[src/rtl/decoder_scan_sequencer.sv]
// Channel address sequencer for the 3-to-8 one-hot decoder: steps a0..a2 through
// channels with a programmable dwell, single-pass or continuous. Optional macro SCAN_MASK_EN.
module decoder_scan_sequencer #(
    parameter int DWELL_W = 8
) (
    input  logic               i_clk,
    input  logic               i_rst,
    input  logic               i_start,
    input  logic               i_stop,
    input  logic               i_mode_cont,
    input  logic [DWELL_W-1:0] i_dwell,
`ifdef SCAN_MASK_EN
    input  logic [7:0]         i_ch_mask,
`endif
    output logic               o_a0,
    output logic               o_a1,
    output logic               o_a2,
    output logic               o_valid,
    output logic               o_busy,
    output logic               o_step,
    output logic               o_done
);

    typedef enum logic [1:0] {
        ST_IDLE   = 2'd0,
        ST_SCAN   = 2'd1,
        ST_FINISH = 2'd2
    } state_t;

    localparam logic [DWELL_W-1:0] DWELL_ONE = {{(DWELL_W-1){1'b0}}, 1'b1};

    // Lowest set bit strictly above ch; bit 3 of the result flags that one exists.
    function automatic logic [3:0] next_above(input logic [7:0] mask, input logic [2:0] ch);
        logic [3:0] res;
        res = 4'b0000;
        for (int i = 7; i >= 0; i--) begin
            if (mask[i] && (i > int'(ch))) begin
                res = {1'b1, 3'(i)};
            end
        end
        return res;
    endfunction

    function automatic logic [2:0] lowest_set(input logic [7:0] mask);
        logic [2:0] res;
        res = 3'd0;
        for (int i = 7; i >= 0; i--) begin
            if (mask[i]) begin
                res = 3'(i);
            end
        end
        return res;
    endfunction

    state_t             r_state;
    logic [2:0]         r_ch;
    logic [DWELL_W-1:0] r_cnt;
    logic [DWELL_W-1:0] r_dwell_l;
    logic               r_mode_l;
    logic [7:0]         r_mask;
    logic               r_valid;
    logic               r_busy;
    logic               r_step;
    logic               r_done;

    state_t             w_next_state;
    logic [2:0]         w_next_ch;
    logic [DWELL_W-1:0] w_next_cnt;
    logic [DWELL_W-1:0] w_next_dwell_l;
    logic               w_next_mode_l;
    logic [7:0]         w_next_mask;
    logic               w_next_valid;
    logic               w_next_busy;
    logic               w_next_step;
    logic               w_next_done;
    logic [7:0]         w_mask_in;
    logic [DWELL_W-1:0] w_dwell_in;
    logic [3:0]         w_next_hit;

`ifdef SCAN_MASK_EN
    assign w_mask_in = i_ch_mask;
`else
    assign w_mask_in = 8'hFF;
`endif

    assign w_dwell_in = (i_dwell == {DWELL_W{1'b0}}) ? DWELL_ONE : i_dwell;
    assign w_next_hit = next_above(r_mask, r_ch);

    // Next-state and next-output logic; every output is registered from these values.
    always_comb begin
        w_next_state   = r_state;
        w_next_ch      = 3'd0;
        w_next_cnt     = r_cnt;
        w_next_dwell_l = r_dwell_l;
        w_next_mode_l  = r_mode_l;
        w_next_mask    = r_mask;
        w_next_valid   = 1'b0;
        w_next_busy    = 1'b0;
        w_next_step    = 1'b0;
        w_next_done    = 1'b0;
        case (r_state)
            ST_IDLE: begin
                if (i_start && !i_stop && (w_mask_in != 8'h00)) begin
                    w_next_state   = ST_SCAN;
                    w_next_ch      = lowest_set(w_mask_in);
                    w_next_cnt     = w_dwell_in;
                    w_next_dwell_l = w_dwell_in;
                    w_next_mode_l  = i_mode_cont;
                    w_next_mask    = w_mask_in;
                    w_next_valid   = 1'b1;
                    w_next_busy    = 1'b1;
                end else begin
                    w_next_state = ST_IDLE;
                end
            end
            ST_SCAN: begin
                if (i_stop) begin
                    w_next_state = ST_IDLE;
                    w_next_cnt   = {DWELL_W{1'b0}};
                end else if (r_cnt <= DWELL_ONE) begin
                    // Dwell expired: advance, wrap, or close out a single pass.
                    if (w_next_hit[3]) begin
                        w_next_ch    = w_next_hit[2:0];
                        w_next_cnt   = r_dwell_l;
                        w_next_valid = 1'b1;
                        w_next_busy  = 1'b1;
                        w_next_step  = 1'b1;
                    end else if (r_mode_l) begin
                        w_next_ch    = lowest_set(r_mask);
                        w_next_cnt   = r_dwell_l;
                        w_next_valid = 1'b1;
                        w_next_busy  = 1'b1;
                        w_next_step  = 1'b1;
                    end else begin
                        w_next_state = ST_FINISH;
                        w_next_cnt   = {DWELL_W{1'b0}};
                        w_next_busy  = 1'b1;
                        w_next_done  = 1'b1;
                    end
                end else begin
                    w_next_ch    = r_ch;
                    w_next_cnt   = r_cnt - DWELL_ONE;
                    w_next_valid = 1'b1;
                    w_next_busy  = 1'b1;
                end
            end
            ST_FINISH: begin
                w_next_state = ST_IDLE;
            end
            default: begin
                w_next_state = ST_IDLE;
                w_next_cnt   = {DWELL_W{1'b0}};
            end
        endcase
    end

    // State, counters, latched configuration and output registers.
    always_ff @(posedge i_clk) begin
        if (i_rst) begin
            r_state   <= ST_IDLE;
            r_ch      <= 3'd0;
            r_cnt     <= {DWELL_W{1'b0}};
            r_dwell_l <= DWELL_ONE;
            r_mode_l  <= 1'b0;
            r_mask    <= 8'h00;
            r_valid   <= 1'b0;
            r_busy    <= 1'b0;
            r_step    <= 1'b0;
            r_done    <= 1'b0;
        end else begin
            r_state   <= w_next_state;
            r_ch      <= w_next_ch;
            r_cnt     <= w_next_cnt;
            r_dwell_l <= w_next_dwell_l;
            r_mode_l  <= w_next_mode_l;
            r_mask    <= w_next_mask;
            r_valid   <= w_next_valid;
            r_busy    <= w_next_busy;
            r_step    <= w_next_step;
            r_done    <= w_next_done;
        end
    end

    assign o_a0    = r_ch[2];
    assign o_a1    = r_ch[1];
    assign o_a2    = r_ch[0];
    assign o_valid = r_valid;
    assign o_busy  = r_busy;
    assign o_step  = r_step;
    assign o_done  = r_done;

endmodule

[config.mk]
export PLATFORM = ihp-sg13g2
export DESIGN_NAME = decoder_scan_sequencer
export DESIGN_NICKNAME = d
export VERILOG_FILES = /design/src/rtl/decoder_scan_sequencer.sv
export SDC_FILE = /design/constraint.sdc
export NUM_CORES = 1
export LEC_CHECK = 0
export BUFFER_PORTS_ARGS = -buffer_cell sg13g2_buf_2
export CORE_MARGIN = 20
export CORE_UTILIZATION = 50
export CTS_CLUSTER_DIAMETER = 60
export DETAILED_ROUTE_END_ITERATION = 7
export GPL_TIMING_DRIVEN = 1
export PLACE_DENSITY = 0.72
export SLEW_MARGIN = 20
export SYNTH_ARGS = -nofsm -noshare
export SYNTH_HDL_FRONTEND = slang
export SYNTH_SLANG_ARGS = --single-unit
[constraint.sdc]
create_clock -name i_clk -period 1.7 [get_ports i_clk]
set_input_delay 0.51 -clock i_clk [delete_from_list [all_inputs] [get_ports i_clk]]
set_output_delay 0.51 -clock i_clk [all_outputs]
set_load 0.02 [all_outputs]
==> results of run 1 <==
==> state kept, by name, indices dropped and copies added, names as in the netlist <==
signal	flops
o_done	1
r_ch	3
r_state	2
r_cnt	8
o_step	1
o_busy	1
r_dwell_l	8
r_mask	1
o_valid	1
r_mode_l	1
==> metal layers <==
| metal | global-route usage | part of all wire |
|---|---|---|
| Metal5 | 0 | 0 |
| Metal4 | 0 | 0.018 |
| Metal3 | 0.0937 | 0.45 |
| Metal2 | 0.138 | 0.53 |
==> final timing paths <==
check / end / slack [ns] / depth (start not counted)
worst max-delay path: r_cnt[3] / 0.40 / 5
worst min-delay path: r_dwell_l[7] / 0.31 / 2
worst max register to register: r_cnt[3] / 0.40 / 5
worst min register to register: r_dwell_l[7] / 0.31 / 2
==> power by group <==
part / switching [mW] / internal (mW)
Sequential: 0.0201 / 0.892
Combinational: 0.0995 / 0.0635
Clock: 0.128 / 0.111
==> metrics by stage <==
step                      std cells  instance area [µm²]  utilization
after detailed placement        213                 3010        0.610
after CTS                       219                 3090        0.626
final                           219                 3090        0.626
after global placement          213                 3010        0.610
after global routing            219                 3090        0.626
after floorplan                 193                 2830            -
==> cells by family after synthesis <==
logic type	Yosys count
compound gates	48
buf+inv	15
other cells	1
xor+xnor	3
mux	2
flops	27
simple gates	71
==> final cells by class <==
| class | instances | area [µm²] |
|---|---|---|
| Tie cell | 27 | 196 |
| Inverter | 9 | 49.0 |
| Sequential cell | 27 | 1320 |
| Timing Repair Buffer | 26 | 227 |
| Fill cell | 276 | 1840 |
| Multi-Input combinational cell | 124 | 1220 |
| Clock inverter | 1 | 5.44 |
| Clock buffer | 5 | 72.6 |
==> worst max-delay path, delay by kind of cell (launching register included) <==
family	cells	cell delay, ns
AND/OR/NAND/NOR	4	0.78
flip-flops	1	0.24
AO/OA/AOI/OAI	1	0.15
==> placed cells by master, fill, tap and decap left out, types with 4 or more instances in the layout <==
| cell type | n |
|---|---|
| a21o_1 | 5 |
| a221oi_1 | 5 |
| dfrbpq_1 | 27 |
| nand2_1 | 21 |
| o21ai_1 | 8 |
| a22oi_1 | 4 |
| buf_1 | 5 |
| a21oi_1 | 26 |
| buf_4 | 5 |
| nor2_1 | 11 |
| tiehi | 27 |
| and2_1 | 5 |
| inv_1 | 10 |
| nor3_1 | 12 |
| buf_2 | 21 |
==> impl_results.md, run 1 <==
- Peak VDD IR: 0.00264 V
- DR WL/cell: ~22 µm
- Number of buffers created by CTS: 5
- Row cnt: 18
- Tap Count: 0
- Clock insertion delay at the later pin of the skew report: 0.19 ns
- Share of post-route cells with drive strength above 1: 0.155
- Clk slew on worst S/H paths: approximately 0.05 ns
- GPL Wtd Cong: between 0.4 and 0.5
- Final #Nets: 233
- Initial core utilization: 0.535
- DRT Metal2 WL: 2.54 mm
- Top_reg_cell synth: dfrbpq_1
- CP cell instances: nor4_2 > nand2_2 > nor4_2 > a221oi_1 > nor3_1
- DRT iter0 DRCs: 54
- Congestion Overflow GR: 0
- Clock buffer depth: 2
- Power Total: 1.31 mW
- Nature of the critical path startpoint: flip-flop
- DRT Wirelength: 4.81 mm
- Outcome: finished clean
- Skew final: 0.00355 ns
- Yosys warns: 1
- Pre-CTS WS: ~0.22 ns
- Max-cap violations: 0
- First-pass GRT wire length: 8.10 mm
- Metal4 wire length: 85 µm
- DRT Pass-1 Iters: 4
- Post-synthesis xor/xnor area fraction: 0.0165
- Post-synthesis share of cell area spent on and, or, nand and nor gates: 0.245
- Area grow syn2layout: 17.0%
- Critical R2R Launch: r_cnt[1]
- Worst Path Required: 1.76 ns
- Complex-gate fraction of the synthesized area: 0.185
- CP Capture Type: flip-flop
- Post-synth top area share: 0.501
- CTS root buf: buf_4
- Max stage delay on crit path: 0.29 ns
- Mapped cell area: ~0.0026 mm²
- Synth cell types: 28
- HP Start: r_dwell_l[7]
- Leak: 124 nW
- Top-Level Pins: 20
- Period Utilization, post-route: 0.767
- Flip-flop and latch count after synthesis: 27
- H-tree Lvls: 2
- Core area: 0.00493 mm²
- Worst-margin pin slew: 0.373 ns
- Vias in the first global route: 1373
- Max-fanout violation count: 0
- Largest family of logic cells by synthesized area: simple AND/OR/NAND/NOR gates
- Syn Inst Count: around 170
- Setup Total Neg Slack: 0 ns
- I/O Buffers: 19
- WL Metal3: between 2 and 2.5 mm
- RSZ-0062 raised after global routing: no
- # DRC: 0
- Hold WS: about 0.31 ns
- Post-synthesis mux area share: 0.0144
- Antenna violations before repair: 0
- # setup viols final: 0
- Slowest stage cell on the critical path: nor4_2
- Clock Sinks: 27
- Worst Path Class, Setup: reg -> reg
- Power per Cell Area: 425 mW/mm²
- Crit-path max FO: 6
- Setup WS post-layout: a little under 0.4 ns
- Post-synth top cells: 27 x dfrbpq_1, 26 x a21oi_1, 21 x nand2_1
- Critical path arrival: 1.36 ns
- Slew Viols, Final: 0
- Die width: 113 µm
- Pin count of the biggest net entering global routing: 9
- Register area share after synthesis: 0.501
- Detail Placement HPWL: just under 4 mm
- Area contributors post-synth: dfrbpq_1 50%, a21oi_1 8.9%, nand2_1 5.8%
- Final hold violation count: 0
- Die area: 0.0127 mm²
- N_diodes: 0
- CP dominant cell by count: nor4_2
- Hold buffer count at cts: 0
- Total GRT Usage: 0.0566
- Tmin final: about 1.3 ns
- Area leader, netlist: dfrbpq_1
- Die height: 113 µm
- DR vias/cell: 5.81
- Worst hold-check path type: reg -> reg
- CTS tree: done
- Fmax: 767 MHz
- Most numerous cell in the Yosys netlist: dfrbpq_1
- Post CTS Setup Buffer Count: 0
- Vias: 1273
- Synthesized area per cell: ~16 µm²
- Routed Antenna Nets: 0
- Critical Path Start: r_cnt[1]
- Post-CTS resize count: 0
- Slew headroom: 0.851
Note: power is estimated with default switching activity, not from simulation.
==> inputs of run 2 (changes only) <==
--- a/config.mk
+++ b/config.mk
@@ -5,6 +5,7 @@
 export SDC_FILE = /design/constraint.sdc
 export NUM_CORES = 1
 export LEC_CHECK = 0
+export ABC_AREA = 1
 export BUFFER_PORTS_ARGS = -buffer_cell sg13g2_buf_2
 export CORE_MARGIN = 20
 export CORE_UTILIZATION = 50
==> constraint.sdc (replaced) <==
create_clock -name i_clk -period 1.3 [get_ports i_clk]
set_input_delay 0.39 -clock i_clk [delete_from_list [all_inputs] [get_ports i_clk]]
set_output_delay 0.39 -clock i_clk [all_outputs]
set_load 0.02 [all_outputs]
==> impl_results.md, run 2 <==
- Slew Viols, Final: 0 (unchanged)
- Pin count of the biggest net entering global routing: 9 (unchanged)
- Post-CTS resize count: 0 (unchanged)
- CP Capture Type: flip-flop
- Hold buffer count at cts: 0 (unchanged)
- Initial core utilization: 0.537 (+0.00209)
- Congestion Overflow GR: 0 (unchanged)
- Post-synth top area share: 0.502 (+0.00135)
- Yosys warns: 1 (unchanged)
- Final #Nets: 248 (+6.4%)
- Worst hold-check path type: reg -> reg
- Clock insertion delay at the later pin of the skew report: 0.20 ns (about the same)
- N_diodes: 0 (unchanged)
- Metal4 wire length: 189 µm (+120%)
- # DRC: 0 (unchanged)
- # setup viols final: 0 (unchanged)
- Period Utilization, post-route: 0.891 (+0.123)
- Final core utilization: 0.626 (about the same)
- Skew final: 0.00391 ns (+0.000358 ns)
- Top-Level Pins: 20 (unchanged)
- Crit-path max FO: 8 (+2)
- Clock Sinks: 27 (unchanged)
- Tap Count: 0 (unchanged)
- Clk slew on worst S/H paths: 0.05 ns (about the same)
- Share of post-route cells with drive strength above 1: 0.171 (+0.0157)
- Synthesized area per cell: 14.6 µm² (-7.5%)
- Core area: 0.00490 mm² (-0.66%)
- CTS tree: done
- Setup Total Neg Slack: 0 ns (unchanged)
- DR WL/cell: 21.1 µm (-4.0%)
- Reg2Reg Setup Slack: 0.14 ns (-0.25 ns)
- Power per Cell Area: 573 mW/mm² (+35%)
- Area post-placement: 0.00299 mm² (-0.72%)
- H-tree Lvls: 2 (unchanged)
- Most frequent cells in the layout: 29 x a21oi_1, 27 x dfrbpq_1, 27 x tiehi
- Max-fanout violation count: 0 (unchanged)
- Vias in the first global route: 1324 (-3.6%)
- Vias: 1312 (+3.1%)
- Area grow syn2layout: 16.5%
- Routed Antenna Nets: 0 (unchanged)
- Die height: 113 µm (about the same)
- Clock buffer depth: 2 (unchanged)
- CTS root buf: buf_4
- Tmin final: 1.16 ns (-0.147 ns)
- Top_reg_cell synth: dfrbpq_1
- DRT Pass-1 Iters: 4 (unchanged)
- Commonest non-fill, non-tap cell in the layout: a21oi_1
- DRT Metal2 WL: 2.56 mm (+1.1%)
- Detail Placement HPWL: 4.00 mm (+2.6%)
- Die area: 0.0127 mm² (-0.18%)
- Post-route cell area: 0.00307 mm² (-0.70%)
- DR vias/cell: 5.61 (-3.5%)
- DRT iter0 DRCs: 64 (+19%)
- Number of buffers created by CTS: 5 (unchanged)
- First-pass GRT wire length: 7.95 mm (-1.9%)
- Worst Path Required: 1.37 ns (-0.39 ns)
- Most numerous cell in the Yosys netlist: a21oi_1
- Peak VDD IR: 0.00348 V (+32%)
- Post CTS Setup Buffer Count: 0 (unchanged)
- Row cnt: 18 (unchanged)
- RSZ-0062 raised after global routing: no
- Worst-case reg-to-reg path depth: 8 (+3)
- Top sig layer: Metal4
- GPL Wtd Cong: 0.483 (-2.0%)
- Synth cell types: 23 (-18%)
- Slew headroom: 0.878 (+0.0268)
- Antenna violations before repair: 0 (unchanged)
- Flip-flop and latch count after synthesis: 27 (unchanged)
- Area contributors post-synth: dfrbpq_1 50%, a21oi_1 10%, o21ai_1 9.0%
- Total GRT Usage: 0.0582 (+0.00154)
- Fmax: 864 MHz (+13%)
- Syn Inst Count: 180 (+7.8%)
- DRT Wirelength: 4.93 mm (+2.6%)
- Worst Path Class, Setup: reg -> reg
- Final hold violation count: 0 (unchanged)
- Nature of the critical path startpoint: flip-flop
- Worst-margin pin slew: 0.305 ns (-0.0672 ns)
- Largest regs: r_cnt x8, r_dwell_l x8, r_ch x3
- Max-cap violations: 0 (unchanged)
- Outcome: finished clean
- WL Metal3: 2.18 mm (-0.37%)
- WHS Path Cells: 2 (unchanged)
- Post-synth top cells: 29 x a21oi_1, 27 x dfrbpq_1, 26 x o21ai_1
- I/O Buffers: 19 (unchanged)
- Mapped cell area: 0.00263 mm² (-0.27%)
- Area leader, netlist: dfrbpq_1
- Register area share after synthesis: 0.502 (+0.00135)
- Die width: 113 µm (about the same)
- Leak: 124 nW (+0.12%)
- Critical path arrival: 1.23 ns (-0.13 ns)
run 2: cell count changes after synthesis, sizes merged, moves of 4 or more:
cell and delta:
o21ai +18, inv +15, nand3 +11, nor3 -10, nor4 -6, a221oi -5, and2 -5, a21o -4
a22oi -4, nor2 +4
run 2: through the flow:
stage / setup WS [ns] / hold slack, ns / instances / power [mW]
3_5_place_dp: 0.145 / 0.291 / 228 / 1.45
6_report: 0.142 / 0.298 / 234 / 1.76
3_3_place_gp: 0.181 / 0.287 / 228 / 1.44
4_1_cts: 0.132 / 0.305 / 234 / 1.76
2_1_floorplan: 0.267 / 0.270 / 206 / 1.39
5_1_grt: 0.0308 / 0.331 / 234 / 1.83
run 2: cell type report:
| type | instances | area [µm²] |
|---|---|---|
| fillers | 273 | 1830 |
| flip-flops and latches | 27 | 1320 |
| multi-input cells | 123 | 1100 |
| repair buffers | 27 | 230 |
| tie cells | 27 | 196 |
| inverters | 24 | 140 |
| clock buffers | 5 | 72.6 |
| clock inverters | 1 | 5.44 |
run 2: layer usage:
layer / GRT usage / vias to the layer above
Metal1: - / 696
Metal2: 0.145 / 580
Metal3: 0.0938 / 36
Metal4: 0 / 0
Metal5: 0 / -
run 2: final timing paths:
path	end	startpoint
min	r_mode_l	r_mode_l
min reg2reg	r_mode_l	r_mode_l
max	r_cnt[1]	r_cnt[1]
max reg2reg	r_cnt[1]	r_cnt[1]
run 2: cell families (layout without fill, tap and decap cells):
group,Yosys count,in the layout,share of synthesized area
other,1,27,0.00276
flip-flops,27,27,0.502
buffers and inverters,29,57,0.0772
AO/OA/AOI/OAI,56,56,0.194
AND/OR/NAND/NOR,67,67,0.223
run 2: report_power, final:
group,total [mW],switching [mW],internal [mW]
combinational,0.235,0.154,0.0810
clock,0.318,0.174,0.145
sequential,1.20,0.0261,1.18
total,1.76,0.354,1.40
run 2: worst max-delay path, stage by stage (launching register included):
cell	delay [ns]
dfrbpq_1	0.22
nor2_2	0.07
nand3b_1	0.10
nor2_2	0.13
buf_1	0.19
nand3_1	0.14
nand2_1	0.07
nand2_1	0.05
a21oi_1	0.07
